<file path="src/rtl/hsi_div_sched_if.sv">
// Pixel-in / HSI-out handshake bundle between an upstream source and hsi_div_sched.
// Latency: none, wiring only.
// Backpressure: valid/ready in both directions; master is the upstream/downstream side.
interface hsi_div_sched_if;
   logic       iValid;
   logic       oReady;
   logic [7:0] iR;
   logic [7:0] iG;
   logic [7:0] iB;
   logic       oValid;
   logic       iReady;
   logic [8:0] oHue;
   logic [7:0] oSaturation;
   logic [7:0] oIntensity;

   modport master (
      output iValid, iR, iG, iB, iReady,
      input  oReady, oValid, oHue, oSaturation, oIntensity
   );

   modport slave (
      input  iValid, iR, iG, iB, iReady,
      output oReady, oValid, oHue, oSaturation, oIntensity
   );
endinterface

</file>
<file path="src/rtl/hsi_div_sched.sv">
// RGB -> HSI converter sharing one 18-step restoring divider across intensity, saturation and hue.
// Latency: pixel accepted at edge T, oValid first seen high at edge T+55, independent of data.
// Backpressure: one pixel in flight; oReady only in IDLE, results held in DONE until iReady.
module hsi_div_sched (
   input  logic           iCLK,
   input  logic           iRST,
   hsi_div_sched_if.slave bus
);
   typedef enum logic [2:0] {IDLE, DIV_I, DIV_S, DIV_H, DONE} state_t;
   localparam logic [4:0] LAST_STEP = 5'd17;

   state_t      state, state_nxt;
   logic        rdy, vld;
   logic [7:0]  pix_r, pix_g, pix_b;

   // divider state: step counter, partial remainder, quotient shift register
   logic [4:0]  cnt;
   logic [9:0]  rem;
   logic [17:0] quo;

   // intermediate and final results
   logic [7:0]  int_hold, sat_hold;
   logic [8:0]  hue_out;
   logic [7:0]  sat_out, int_out;

   // pixel-derived operands
   logic [9:0]  sum;
   logic [7:0]  mn;
   logic        gray;
   logic [7:0]  hue_diff;
   logic [9:0]  hue_den;
   logic [8:0]  hue_off;
   logic [17:0] sat_num, hue_num;

   // divider datapath
   logic [17:0] dvd;
   logic [9:0]  dvs;
   logic [4:0]  idx;
   logic [9:0]  rem_cur;
   logic [10:0] trial, diff;
   logic        ge;
   logic [9:0]  rem_nxt;
   logic [17:0] quo_nxt, res;
   logic        last;
   logic        unused_bits;

   // Operand preparation from the captured pixel: sum, min and hue sector terms.
   always_comb begin
      sum      = {2'b00, pix_r} + {2'b00, pix_g} + {2'b00, pix_b};
      gray     = (pix_r == pix_g) && (pix_g == pix_b);
      mn       = pix_b;
      if ((pix_r <= pix_g) && (pix_r <= pix_b))
         mn = pix_r;
      else if ((pix_g < pix_r) && (pix_g <= pix_b))
         mn = pix_g;
      hue_diff = '0;
      hue_den  = '0;
      hue_off  = '0;
      if (gray) begin
         hue_diff = '0;
         hue_den  = '0;
         hue_off  = 9'd0;
      end else if (mn == pix_b) begin
         hue_diff = pix_g - pix_b;
         hue_den  = {2'b00, pix_r} + {2'b00, pix_g} - {1'b0, pix_b, 1'b0};
         hue_off  = 9'd0;
      end else if (mn == pix_r) begin
         hue_diff = pix_b - pix_r;
         hue_den  = {2'b00, pix_b} + {2'b00, pix_g} - {1'b0, pix_r, 1'b0};
         hue_off  = 9'd120;
      end else begin
         hue_diff = pix_r - pix_g;
         hue_den  = {2'b00, pix_r} + {2'b00, pix_b} - {1'b0, pix_g, 1'b0};
         hue_off  = 9'd240;
      end
      sat_num  = 18'd765 * {10'd0, mn};
      hue_num  = 18'd120 * {10'd0, hue_diff};
   end

   // One restoring-division step per cycle, dividend bits consumed MSB first.
   always_comb begin
      dvd = '0;
      dvs = '0;
      case (state)
         DIV_I:   begin dvd = {8'd0, sum}; dvs = 10'd3;   end
         DIV_S:   begin dvd = sat_num;     dvs = sum;     end
         DIV_H:   begin dvd = hue_num;     dvs = hue_den; end
         default: begin dvd = '0;          dvs = '0;      end
      endcase
      idx     = LAST_STEP - cnt;
      rem_cur = (cnt == 5'd0) ? 10'd0 : rem;
      trial   = {rem_cur, dvd[idx]};
      diff    = trial - {1'b0, dvs};
      ge      = trial >= {1'b0, dvs};
      rem_nxt = ge ? diff[9:0] : trial[9:0];
      quo_nxt = {quo[16:0], ge};
      // a zero divisor still runs all steps but yields a defined zero
      res     = (dvs == 10'd0) ? 18'd0 : quo_nxt;
      last    = (cnt == LAST_STEP);
   end

   assign unused_bits = ^{quo[17], res[17:9], diff[10]};

   // Sequencer next state and handshake outputs.
   always_comb begin
      state_nxt = state;
      rdy       = 1'b0;
      vld       = 1'b0;
      case (state)
         IDLE: begin
            rdy = 1'b1;
            if (bus.iValid) state_nxt = DIV_I;
         end
         DIV_I: if (last) state_nxt = DIV_S;
         DIV_S: if (last) state_nxt = DIV_H;
         DIV_H: if (last) state_nxt = DONE;
         DONE: begin
            vld = 1'b1;
            if (bus.iReady) state_nxt = IDLE;
         end
         default: state_nxt = IDLE;
      endcase
   end

   // State register.
   always_ff @(posedge iCLK or posedge iRST) begin
      if (iRST) state <= IDLE;
      else      state <= state_nxt;
   end

   // Capture the pixel only on an accepted handshake.
   always_ff @(posedge iCLK or posedge iRST) begin
      if (iRST) begin
         pix_r <= '0;
         pix_g <= '0;
         pix_b <= '0;
      end else if ((state == IDLE) && bus.iValid) begin
         pix_r <= bus.iR;
         pix_g <= bus.iG;
         pix_b <= bus.iB;
      end
   end

   // Advance the shared divider while in any division state.
   always_ff @(posedge iCLK or posedge iRST) begin
      if (iRST) begin
         cnt <= '0;
         rem <= '0;
         quo <= '0;
      end else if ((state == DIV_I) || (state == DIV_S) || (state == DIV_H)) begin
         cnt <= last ? 5'd0 : cnt + 5'd1;
         rem <= rem_nxt;
         quo <= quo_nxt;
      end else begin
         cnt <= '0;
      end
   end

   // Bank each quotient; publish all three outputs together on entry to DONE.
   always_ff @(posedge iCLK or posedge iRST) begin
      if (iRST) begin
         int_hold <= '0;
         sat_hold <= '0;
         hue_out  <= '0;
         sat_out  <= '0;
         int_out  <= '0;
      end else if (last) begin
         case (state)
            DIV_I: int_hold <= res[7:0];
            DIV_S: sat_hold <= (sum == 10'd0) ? 8'd0 : 8'd255 - res[7:0];
            DIV_H: begin
               hue_out <= hue_off + res[8:0];
               sat_out <= sat_hold;
               int_out <= int_hold;
            end
            default: ;
         endcase
      end
   end

   assign bus.oReady      = rdy;
   assign bus.oValid      = vld;
   assign bus.oHue        = hue_out;
   assign bus.oSaturation = sat_out;
   assign bus.oIntensity  = int_out;
endmodule

</file>
<file path="src/flat_wrapper.sv">
// flat-port wrapper written by rule: the top's interface ports become plain ports
module hsi_div_sched_flat 
  (iCLK, iRST, bus_iValid, bus_iR, bus_iG, bus_iB, bus_iReady, bus_oReady, bus_oValid, bus_oHue, bus_oSaturation, bus_oIntensity);
  hsi_div_sched_if bus_i ();
  input  logic iCLK;
  input  logic iRST;
  input wire logic [$bits(bus_i.iValid)-1:0] bus_iValid;
  input wire logic [$bits(bus_i.iR)-1:0] bus_iR;
  input wire logic [$bits(bus_i.iG)-1:0] bus_iG;
  input wire logic [$bits(bus_i.iB)-1:0] bus_iB;
  input wire logic [$bits(bus_i.iReady)-1:0] bus_iReady;
  output wire logic [$bits(bus_i.oReady)-1:0] bus_oReady;
  output wire logic [$bits(bus_i.oValid)-1:0] bus_oValid;
  output wire logic [$bits(bus_i.oHue)-1:0] bus_oHue;
  output wire logic [$bits(bus_i.oSaturation)-1:0] bus_oSaturation;
  output wire logic [$bits(bus_i.oIntensity)-1:0] bus_oIntensity;
  assign bus_i.iValid = bus_iValid;
  assign bus_i.iR = bus_iR;
  assign bus_i.iG = bus_iG;
  assign bus_i.iB = bus_iB;
  assign bus_i.iReady = bus_iReady;
  assign bus_oReady = bus_i.oReady;
  assign bus_oValid = bus_i.oValid;
  assign bus_oHue = bus_i.oHue;
  assign bus_oSaturation = bus_i.oSaturation;
  assign bus_oIntensity = bus_i.oIntensity;
  hsi_div_sched u_core (.iCLK(iCLK), .iRST(iRST), .bus(bus_i));
endmodule
</file>
<file path="config.mk">
export PLATFORM = ihp-sg13g2
export DESIGN_NAME = hsi_div_sched_flat
export DESIGN_NICKNAME = d
export VERILOG_FILES = /design/src/rtl/hsi_div_sched_if.sv /design/src/rtl/hsi_div_sched.sv /design/src/flat_wrapper.sv
export SDC_FILE = /design/constraint.sdc
export NUM_CORES = 1
export LEC_CHECK = 0
export BUFFER_PORTS_ARGS = -buffer_cell sg13g2_buf_4
export CORE_MARGIN = 25
export CORE_UTILIZATION = 35
export CTS_CLUSTER_DIAMETER = 150
export DETAILED_ROUTE_END_ITERATION = 8
export GPL_TIMING_DRIVEN = 0
export SYNTH_ARGS = -nofsm -noshare
export SYNTH_HDL_FRONTEND = slang
export SYNTH_SLANG_ARGS = --single-unit
</file>
<file path="constraint.sdc">
create_clock -name iCLK -period 11.1 [get_ports iCLK]
set_clock_uncertainty 0.1 [all_clocks]
set_input_delay 2.22 -clock iCLK [delete_from_list [all_inputs] [get_ports iCLK]]
set_output_delay 2.22 -clock iCLK [all_outputs]
set_load 0.01 [all_outputs]
</file>
; ---- Yosys cells after proc, flatten, opt, wreduce, memory -nomap -nowiden
; Cells that the tools add are included.
[totals]
ff_bits = 91
latch_bits = 0
ramBits = 0
mem_bits_ro = 0
out_inout_bits = 27
word_cells = 92
mem_count = 0
[op_classes]
add_sub_neg = 15
mul = 2
n_div = 0
order_cmp = 6
eq_ne = 14
n_shift = 0
mux = 29
bitwise_logic = 0
reduce_logical = 14
[op_table]
columns = op, n
row1 = $mux 8, 7
row2 = $pmux 18 s3, 1
row3 = $mux 10, 5
row4 = $eq 8x8->1, 4
row5 = $pmux 10 s3, 1
row6 = $sub 10x9->10, 3
row7 = $add 8x8->9, 3
row8 = $mux 9, 3
row9 = $le 8x8->1, 3
row10 = $sub 8x8->8, 3
row11 = $logic_not 10->1, 2
row12 = $mul 10x8->18 const A, 1
row13 = $mux 3, 5
row14 = $pmux 3 s5, 1
row15 = $mul 4x8->12 const A, 1
row16 = $ge 11x10->1, 1
row17 = $add 9x8->10, 1
row18 = $mux 5, 2
row19 = $sub 10x10->10, 1
row20 = $add 9x9->9, 1
row21 = $lt 8x8->1, 1
row22 = $sub 8x8->8 const A, 1
row23 = $eq 3x2->1 const B, 2
row24 = $lt 5x6->1 const B, 1
row25 = other kinds (15), 26

; ---- Longest topological paths before layout
; Gate-level depths: netlist of the first run.
[logic_depth]
depth_word = 16
ltp_mapped = 42
ltp_nobuf = 27

; ---- Worst setup path before layout of the first run
; No wires, ideal clock.
[synth_timing]
kind = reg2reg
from = reg u_core.pix_g[1]
to = reg u_core.rem[7]
setup_ps = 122
arrival_ps = 4551
path_slack_ps = 6327
path_stages_with_launch = 39
n_path_buf = 11
period_less_slack_ps = 4773
cell_sequence = dfrbpq_1 -> buf_8 -> nand2b_2 -> a221oi_1 -> a21oi_2 -> a221oi_1 -> buf_4 -> and3_2 -> buf_8 -> buf_16 -> a221oi_1 -> nand3b_1 -> buf_4 -> and2_1 -> buf_1 -> nor2_2 -> buf_4 -> xnor2_1 -> (+3 left out) -> o21ai_1 -> a221oi_1 -> nor4_2 -> mux2_1 -> a221oi_1 -> a221oi_1 -> buf_4 -> o21ai_1 -> o21ai_1 -> buf_2 -> o21ai_1 -> nand3_1 -> buf_2 -> a221oi_1 -> buf_4 -> or3_1 -> a21oi_2 -> mux2_1
[synth_between]
elab_chain_cells = 14
elab_cells_between_ends = 35
classes_between = add/sub: 9 / mul: 2 / order compare: 4 / eq/ne: 4 / mux: 13 / reduce/logical: 3
[synth_rtl]
columns = element, line_no
row1 = start: declaration, hsi_div_sched.sv:14  ; logic [7:0] pix_r, pix_g, pix_b;
row2 = start signal: assignment, hsi_div_sched.sv:139  ; pix_g <= bus.iG;
row3 = $lt 8x8->1 or $le 8x8->1 (tied branches), hsi_div_sched.sv:54  ; else if ((pix_g < pix_r) && (pix_g <= pix_b))
row4 = $logic_and 1x1->1, hsi_div_sched.sv:54
row5 = $mux 8, hsi_div_sched.sv:54
row6 = $mux 8, hsi_div_sched.sv:52  ; if ((pix_r <= pix_g) && (pix_r <= pix_b))
row7 = $eq 8x8->1, hsi_div_sched.sv:67  ; end else if (mn == pix_r) begin
row8 = $mux 8, hsi_div_sched.sv:67
row9 = $mux 8, hsi_div_sched.sv:63  ; end else if (mn == pix_b) begin
row10 = $mux 8, hsi_div_sched.sv:59  ; if (gray) begin
row11 = $mul 4x8->12, hsi_div_sched.sv:77  ; hue_num = 18'd120 * {10'd0, hue_diff};
row12 = $pmux 18 s3, hsi_div_sched.sv:84  ; case (state)
row13 = $bmux 1 s5, hsi_div_sched.sv:92  ; trial = {rem_cur, dvd[idx]};
row14 = $mux 1 (not written as such), hsi_div_sched.sv:92
row15 = $sub 10x10->10 or $ge 11x10->1 (tied branches), "hsi_div_sched.sv:93, hsi_div_sched.sv:94"
row16 = $mux 10 (*), hsi_div_sched.sv:95  ; rem_nxt = ge ? diff[9:0] : trial[9:0];
row17 = end signal: assignment, hsi_div_sched.sv:152  ; rem <= rem_nxt;
row18 = end: declaration, hsi_div_sched.sv:18  ; logic [9:0] rem;
; Every way passes the cells marked *; elsewhere a longest branch is shown, timed or not. The select of a mux whose other input is x is not followed.
; A chain may end at the register's enable or synchronous reset.

; ---- Worst setup path in the final report of the first run
[layout_timing]
from = reg u_core.pix_g[4]
to = reg u_core.rem[6]
; Same word-level chain as after synthesis.

==> results of run 1 <==
==> worst max-delay path by stage <==
stage / start / endpoint / cells after the start
global route: u_core.pix_g[4]$_DFFE_PP0P_ / u_core.rem[4]$_DFFE_PP0P_ / 41
CTS: u_core.pix_g[4]$_DFFE_PP0P_ / u_core.rem[6]$_DFFE_PP0P_ / 42
finish: u_core.pix_g[4]$_DFFE_PP0P_ / u_core.rem[6]$_DFFE_PP0P_ / 41
global placement: u_core.pix_g[4]$_DFFE_PP0P_ / u_core.rem[6]$_DFFE_PP0P_ / 36
detailed placement: u_core.pix_g[4]$_DFFE_PP0P_ / u_core.rem[7]$_DFFE_PP0P_ / 42
floorplan: u_core.pix_g[1]$_DFFE_PP0P_ / u_core.rem[7]$_DFFE_PP0P_ / 38
==> per-layer routing <==
metal | track usage [%] | share of wire [%]
Metal5 | 0.0959 | 0.83
Metal4 | 1.13 | 11
Metal3 | 15.7 | 45
Metal2 | 22.6 | 43
==> worst max-delay path, delay by kind of cell, from the launching register on <==
kind            cells  cell delay [ns]
buf+inv            16             2.32
flops               1             0.19
mux                 2             0.33
simple gates       11             1.84
compound gates     10             1.41
xor+xnor            2             0.58
==> cells in the final DEF (no fill, tap or decap), types with 50 or more instances in the layout <==
| master | n |
|---|---|
| sg13g2_mux2_1 | 92 |
| sg13g2_xnor2_1 | 171 |
| sg13g2_nand3_1 | 89 |
| sg13g2_buf_2 | 56 |
| sg13g2_buf_4 | 105 |
| sg13g2_a22oi_1 | 62 |
| sg13g2_and2_1 | 53 |
| sg13g2_a21o_1 | 50 |
| sg13g2_a221oi_1 | 89 |
| sg13g2_o21ai_1 | 219 |
| sg13g2_dfrbpq_1 | 91 |
| sg13g2_a21oi_1 | 145 |
| sg13g2_nor3_1 | 74 |
| sg13g2_nor2_1 | 185 |
| sg13g2_inv_1 | 50 |
| sg13g2_buf_1 | 337 |
| sg13g2_nand2_1 | 204 |
==> metrics by stage <==
stage                     worst slack (ns)  hold slack (ns)  instance area [µm²]
after floorplan                       6.33            0.161                25900
after global placement                5.38            0.174                26700
after detailed placement              4.41            0.175                27900
after CTS                             4.43            0.184                28700
after global routing                  3.78            0.192                28700
final                                 4.19            0.182                28700
==> area by class of cell <==
type,count,area (µm²),share of cell area (%)
Clock buffer,17,749,2.61
Multi-Input combinational cell,1722,18300,63.7
Buffer,303,2990,10.4
Timing Repair Buffer,213,1940,6.76
Sequential cell,91,4460,15.6
Inverter,45,245,0.855
Clock inverter,5,27.2,0.0950
==> cell families (layout without fill, tap and decap cells) <==
group | count (synthesis) | count (layout) | synth area share, %
AND/OR/NAND/NOR | 846 | 846 | 28.7
AO/OA/AOI/OAI | 570 | 570 | 23.0
buffers and inverters | 348 | 583 | 12.5
XOR/XNOR | 212 | 212 | 11.9
multiplexers | 94 | 94 | 6.73
flip-flops | 91 | 91 | 17.2
==> impl_metrics.yaml, run 1 <==
clock_network:
  cts_hold_buf: 0
  worstSkewPairLatency_ns: 0.32
  post_cts.repair.setup_buffers: 0
  cts_tree: "built"
  numCtsBuffers: 17
  htree_levels: 4
  cts.reportedPaths.clkPinSlew_ns: 0.03
  clkSinkCount: 91
  cts-root-buf: "sg13g2_buf_8"
  clock_tree.buffer_depth: 2
  post_cts_resized: 0
timing:
  tightestPinTransition_ns: 0.487
  setup_total_negative_slack_ns: 0
  rsz0062_at_grt: "false"
  layout_min_cycle_time_ns: 6.91
  number_of_max_fanout_violations_in_the_final_report: 1
  hold_violations: 0
  period_share_pct: 62.3
  setup_viols_final: 0
  fmax_mhz: 145
  slew_violations: 0
  maxSlewHeadroom_pct: 80.6
detailed_routing:
  drt-wirelength-per-cell_um: 32.5
  detailroute.via_count: 17200
  wl_metal4_mm: 8.93
  first_pass_iters: 5
  drc_errors: 0
  ant_nets: 0
  detail_route.wirelength_mm: 77.8
  metal3RoutedLength_mm: 34.9
  initial_drc_count: 1596
  detail_route.vias_per_cell: 7.18
  wirelength_metal2_mm: 33.3
finish:
  final_layout_size_suffix_gt1_share_pct: 9.31
  final_cells: 2396
  largest_register_ffs: 10
  top_register: "u_core.rem"
  antenna_cell_count: 0
  utilization_pct: 39.3
  flow.area_growth_from_synthesis_pct: 10.5
  layout.nets: 2421
  fill_cell_instance_count_of_the_final_layout: 4817
place:
  port-buffer-count: 54
  detailed_placement_hpwl_mm: 65.1
  dpl.cell_count: 2374
  gp_routability_congestion: 0.553
run_status:
  failing_checks: "fanout limit"
  outcome: "complete, but fails checks"
min_path:
  hp-class: "flip-flop to flip-flop"
  holdCritStartpoint: "u_core.sat_hold[2]$_DFFE_PP0P_"
  min_delay_path_depth: 2
  timing.hold.worst_endpoint: "u_core.sat_hold[2]$_DFFE_PP0P_"
global_routing:
  grt_antenna_before_repair: 0
  gr-usage-all-layers_pct: 9.70
  globalRouteOverflowTotal: 0
  grt_pass1_vias: 16300
  grt_first_pass_wirelength_mm: 118
  grt_max_degree: 17
critical_path:
  cp.required_ns: 11.19
  cpMaxStageDelayCell: "sg13g2_nand4_1"
  setup.worst_path.end_class: "flip-flop"
  worst-endpoint-arrival_ns: 7.01
  path_class: "flip-flop to flip-flop"
  critical_path.reg2reg.endpoint: "u_core.rem[6]$_DFFE_PP0P_"
  rr_worst_depth: 41
  r2r-start: "u_core.pix_g[4]$_DFFE_PP0P_"
  start_kind: "flip-flop"
  ff_to_ff_setup_slack_ns: 4.19
  cpPeakStageDelay_ns: 0.41
  path_common_cell: "sg13g2_a221oi_1"
  cp_max_fo: 8
yosys:
  synth.top_cell.area_share_pct: 17.2
  ys_top_cells_by_count: "sg13g2_o21ai_1 (219), sg13g2_nand2_1 (204), sg13g2_nor2_1 (185)"
  synthesis.area_per_instance_um2: 12.0
  synth-warning-count: 1
  synth_most_common_cell: "sg13g2_o21ai_1"
  synth_top_cell_by_area: "sg13g2_dfrbpq_1"
  number_of_instances_in_the_synthesized_netlist: 2161
  synth_cell_types: 39
  seq_area_frac_synth_pct: 17.2
  postSynthRegisterBits: 91
  mappedNetlistArea_um2: 25900
  synth_top_cells_by_area: "sg13g2_dfrbpq_1 (17%), sg13g2_xnor2_1 (9.6%), sg13g2_o21ai_1 (7.7%)"
  synth-main-ff-cell: "sg13g2_dfrbpq_1"
  postSynthNetCount: 2189
die:
  std_cell_rows: 71
  die_area_um2: 104000
  design.core.area_um2: 72900
  die_height_um: 322
  nWellTaps: 0
  start_util_pct: 35.6
  dieWidth_um: 322
  ios: 55
run:
  max_cap_violations: 0
Power of run 1 is not shown: default switching activity piles up to over one toggle a cycle in this logic, so the estimate is an artifact.
==> inputs of run 2 (changes only) <==
clock period = 5.55 ns   (was 11.1 ns; I/O delays follow)
==> impl_metrics.yaml, run 2 (same netlist as run 1, synthesis figures left out) <==
timing:
  layout_min_cycle_time_ns: 5.59
  tightestPinTransition_ns: 0.484
  number_of_max_fanout_violations_in_the_final_report: 1
  maxSlewHeadroom_pct: 80.7
  hold_violations: 0
  period_share_pct: 101
  rsz0062_at_grt: "true"
  setup_viols_final: 4
  final_ws_setup_ns: -0.0365
  slew_violations: 0
  setup_total_negative_slack_ns: -0.0854
  fmax_mhz: 179
detailed_routing:
  detail_route.vias_per_cell: 7.05
  initial_drc_count: 1670
  first_pass_iters: 5
  drc_errors: 0
  detailroute.via_count: 18500
  drt-wirelength-per-cell_um: 31.6
  detail_route.wirelength_mm: 82.8
  ant_nets: 0
die:
  die_area_um2: 104000
  die_height_um: 322
  nWellTaps: 0
  std_cell_rows: 71
  start_util_pct: 35.6
  dieWidth_um: 322
  ios: 55
  design.core.area_um2: 72900
critical_path:
  r2r-start: "u_core.pix_g[4]$_DFFE_PP0P_"
  rr_worst_depth: 45
  cpPeakStageDelay_ns: 0.20
  ff_to_ff_setup_slack_ns: -0.04
  cp_max_fo: 8
  timing.critical_path.buf_inv: 18
  path_delay_family: "buffers and inverters"
  worst-endpoint-arrival_ns: 5.69
  setup.worst_path.end_class: "flip-flop"
  start_kind: "flip-flop"
  critical_path.reg2reg.endpoint: "u_core.rem[6]$_DFFE_PP0P_"
  path_class: "flip-flop to flip-flop"
  cp.required_ns: 5.65
  cpMaxStageDelayCell: "sg13g2_mux2_1"
place:
  gp_routability_congestion: 0.553
  port-buffer-count: 54
  detailed_placement_hpwl_mm: 65.1
  place_worst_setup_slack_ns: -1.14
clock_network:
  clock_tree.buffer_depth: 2
  cts_tree: "built"
  worstSkewPairLatency_ns: 0.32
  cts-root-buf: "sg13g2_buf_8"
  htree_levels: 4
  clkSinkCount: 91
  cts.reportedPaths.clkPinSlew_ns: 0.03
  numCtsBuffers: 17
run_status:
  outcome: "complete, but fails checks"
  failing_checks: "fanout limit, setup timing"
finish:
  utilization_pct: 43.6
  fill_cell_instance_count_of_the_final_layout: 4620
  mostFrequentLayoutCells: "sg13g2_buf_1 (423), sg13g2_o21ai_1 (219), sg13g2_nand2_1 (199)"
  top_register: "u_core.rem"
  largest_register_ffs: 10
  final_layout_size_suffix_gt1_share_pct: 16.2
  flow.area_growth_from_synthesis_pct: 22.4
  layout.nets: 2643
  antenna_cell_count: 0
  final_common_cell: "sg13g2_buf_1"
run:
  max_cap_violations: 0
min_path:
  min_delay_path_depth: 2
  holdCritStartpoint: "u_core.sat_hold[2]$_DFFE_PP0P_"
  hp-class: "flip-flop to flip-flop"
  timing.hold.worst_endpoint: "u_core.sat_hold[2]$_DFFE_PP0P_"
global_routing:
  grt_max_degree: 17
  globalRouteOverflowTotal: 0
  grt_pass1_vias: 16900
  grt_first_pass_wirelength_mm: 122
  gr-usage-all-layers_pct: 10.0
  grt_antenna_before_repair: 0
-- run 2: cell count changes in the layout (fill, tap and decap cells not counted), sizes merged --
cell / delta
buf: +222
-- run 2: what timing repair did --
| item | in CTS | in global routing |
|---|---|---|
| hold endpoints to repair | 0 | 0 |
| setup buffers | 124 | 113 |
| setup endpoints to repair | 23 | 14 |
| resized for setup | 163 | 127 |
| hold buffers | 0 | 0 |
| pin swaps | 73 | 120 |
-- run 2: how the worst max path moves through the flow --
stage,start,end,slack (ns),cells after the start
floorplan,u_core.pix_g[1]$_DFFE_PP0P_,u_core.rem[7]$_DFFE_PP0P_,0.78,38
CTS,u_core.pix_g[0]$_DFFE_PP0P_,u_core.rem[6]$_DFFE_PP0P_,0.0005,41
detailed placement,u_core.pix_g[4]$_DFFE_PP0P_,u_core.rem[7]$_DFFE_PP0P_,-1.14,42
global route,u_core.pix_g[0]$_DFFE_PP0P_,u_core.rem[4]$_DFFE_PP0P_,-0.29,48
finish,u_core.pix_g[4]$_DFFE_PP0P_,u_core.rem[6]$_DFFE_PP0P_,-0.04,45
global placement,u_core.pix_g[4]$_DFFE_PP0P_,u_core.rem[6]$_DFFE_PP0P_,-0.17,36
-- run 2: layout make-up --
class / count / area (µm²) / area share (%)
Buffer: 292 / 3080 / 9.68
Clock buffer: 17 / 749 / 2.36
Clock inverter: 5 / 27.2 / 0.0857
Inverter: 45 / 250 / 0.788
Multi-Input combinational cell: 1722 / 18600 / 58.4
Sequential cell: 91 / 4460 / 14.1
Timing Repair Buffer: 446 / 4640 / 14.6
-- run 2: metal layers --
metal / wire length (µm) / global-route usage (%) / vias up
Metal1: - / - / 8473
Metal2: 35800 / 24.0 / 8442
Metal3: 35700 / 15.9 / 1437
Metal4: 10600 / 1.10 / 99
Metal5: 638 / 0.0231 / -
-- run 2: metrics by stage --
stage	instance area (µm²)	hold slack, ns	instances
finish	31800	0.182	2618
global route	31800	0.193	2618
CTS	30200	0.184	2515
detailed placement	27900	0.175	2374
global placement	26700	0.174	2215
floorplan	25900	0.161	2161
-- run 2: worst min-delay path: cells and delay by family, from the launching register on --
family	cells	cell delay (ns)
and+or+nand+nor	1	0.04
DFF	1	0.18
AOI/OAI and AO/OA	1	0.04
Power of run 2 is left out for the same reason.
==> inputs of run 3 (changes only) <==
BUFFER_PORTS_ARGS = not set   (was -buffer_cell sg13g2_buf_4)
CORE_MARGIN = not set   (was 25)
DONT_BUFFER_PORTS = 1   (was not set)
==> impl_metrics.yaml, run 3 (same netlist as run 1, synthesis figures left out) <==
timing:
  tightestPinTransition_ns: 0.480
  setup_viols_final: 10
  slew_violations: 0
  period_share_pct: 101
  hold_violations: 0
  final_ws_setup_ns: -0.0631
  layout_min_cycle_time_ns: 5.61
  fmax_mhz: 178
  maxSlewHeadroom_pct: 80.9
  setup_total_negative_slack_ns: -0.183
  rsz0062_at_grt: "true"
  number_of_max_fanout_violations_in_the_final_report: 1
detailed_routing:
  ant_nets: 0
  initial_drc_count: 2036
  drt-wirelength-per-cell_um: 32.0
  detail_route.wirelength_mm: 80.9
  detailroute.via_count: 18200
  drc_errors: 0
  first_pass_iters: 5
  detail_route.vias_per_cell: 7.17
clock_network:
  clkSinkCount: 91
  clock_tree.buffer_depth: 2
  htree_levels: 4
  cts_tree: "built"
  cts-root-buf: "sg13g2_buf_8"
  cts.reportedPaths.clkPinSlew_ns: 0.03
  worstSkewPairLatency_ns: 0.32
  numCtsBuffers: 17
die:
  start_util_pct: 35.6
  die_height_um: 307
  die_area_um2: 94400
  dieWidth_um: 307
  std_cell_rows: 71
  nWellTaps: 0
  ios: 55
  design.core.area_um2: 72900
place:
  gp_routability_congestion: 0.544
  detailed_placement_hpwl_mm: 63.7
  port-buffer-count: 0
  place_worst_setup_slack_ns: -1.21
  placedInstanceArea_um2: 27100
finish:
  final_common_cell: "sg13g2_buf_1"
  final_layout_size_suffix_gt1_share_pct: 14.4
  antenna_cell_count: 0
  design_area_um2: 30700
  top_register: "u_core.rem"
  layout.nets: 2556
  flow.area_growth_from_synthesis_pct: 18.2
  largest_register_ffs: 10
  mostFrequentLayoutCells: "sg13g2_buf_1 (394), sg13g2_o21ai_1 (219), sg13g2_nand2_1 (201)"
run_status:
  failing_checks: "fanout limit, setup timing"
  outcome: "complete, but fails checks"
critical_path:
  start_kind: "flip-flop"
  path_delay_family: "compound AO/OA/AOI/OAI gates"
  setup.worst_path.end_class: "flip-flop"
  cp.required_ns: 5.63
  path_class: "flip-flop to flip-flop"
  timing.critical_path.buf_inv: 15
  cpPeakStageDelay_ns: 0.25
  worst-endpoint-arrival_ns: 5.69
  cp_max_fo: 8
  cpMaxStageDelayCell: "sg13g2_a221oi_1"
global_routing:
  gr-usage-all-layers_pct: 10.8
  grt_pass1_vias: 16600
  globalRouteOverflowTotal: 0
  grt_first_pass_wirelength_mm: 120
  grt_max_degree: 17
  grt_antenna_before_repair: 0
run:
  max_cap_violations: 0
min_path:
  hp-class: "flip-flop to flip-flop"
## run 3: path summary, 6_finish.rpt
check	startpoint	end	slack, ns	depth (start not counted)
worst max-delay path	u_core.pix_g[2]$_DFFE_PP0P_	u_core.rem[3]$_DFFE_PP0P_	-0.06	42
worst min-delay path	u_core.sat_hold[2]$_DFFE_PP0P_	u_core.sat_hold[2]$_DFFE_PP0P_	0.18	2
worst max register to register	u_core.pix_g[2]$_DFFE_PP0P_	u_core.rem[3]$_DFFE_PP0P_	-0.06	42
worst min register to register	u_core.sat_hold[2]$_DFFE_PP0P_	u_core.sat_hold[2]$_DFFE_PP0P_	0.18	2
max in group asynchronous	iRST	u_core.int_hold[6]$_DFFE_PP0P_	3.37	6
min in group asynchronous	iRST	u_core.state[1]$_DFFE_PP0P_	1.32	3
## run 3: per-layer routing
metal	wire [µm]	global-route usage [%]	up-vias	share of wire, %
Metal1	-	-	8301	-
Metal2	35600	25.8	8345	44
Metal4	10000	1.40	87	12
Metal3	34700	16.9	1425	43
Metal5	568	0.102	-	0.70
## run 3: area by class of cell
class / instances / area [µm²]
flip-flops and latches: 91 / 4460
fillers: 4646 / 42300
clock buffers: 17 / 749
repair buffers: 361 / 3570
inverters: 45 / 250
clock inverters: 5 / 27.2
multi-input cells: 1722 / 18600
plain buffers: 290 / 3040
## run 3: worst min-delay path: stages, from the launching register on
cell and delay [ns]:
sg13g2_dfrbpq_1 0.18, sg13g2_nand2_1 0.03, sg13g2_o21ai_1 0.04
## run 3: metrics by stage
| stage | util, % | std cells | hold WS, ns |
|---|---|---|---|
| 6_report | 42.0 | 2531 | 0.183 |
| 3_5_place_dp | 37.2 | 2320 | 0.177 |
| 3_3_place_gp | 35.6 | 2161 | 0.174 |
| 5_1_grt | 42.0 | 2531 | 0.200 |
| 2_1_floorplan | - | 2161 | 0.161 |
| 4_1_cts | 40.6 | 2460 | 0.186 |
## run 3: repair_timing
item | in CTS | in global routing
hold buffers | 0 | 0
pin swaps | 84 | 109
setup endpoints to repair | 26 | 14
setup buffers | 128 | 76
resized for setup | 185 | 86
Power of run 3 is left out for the same reason.
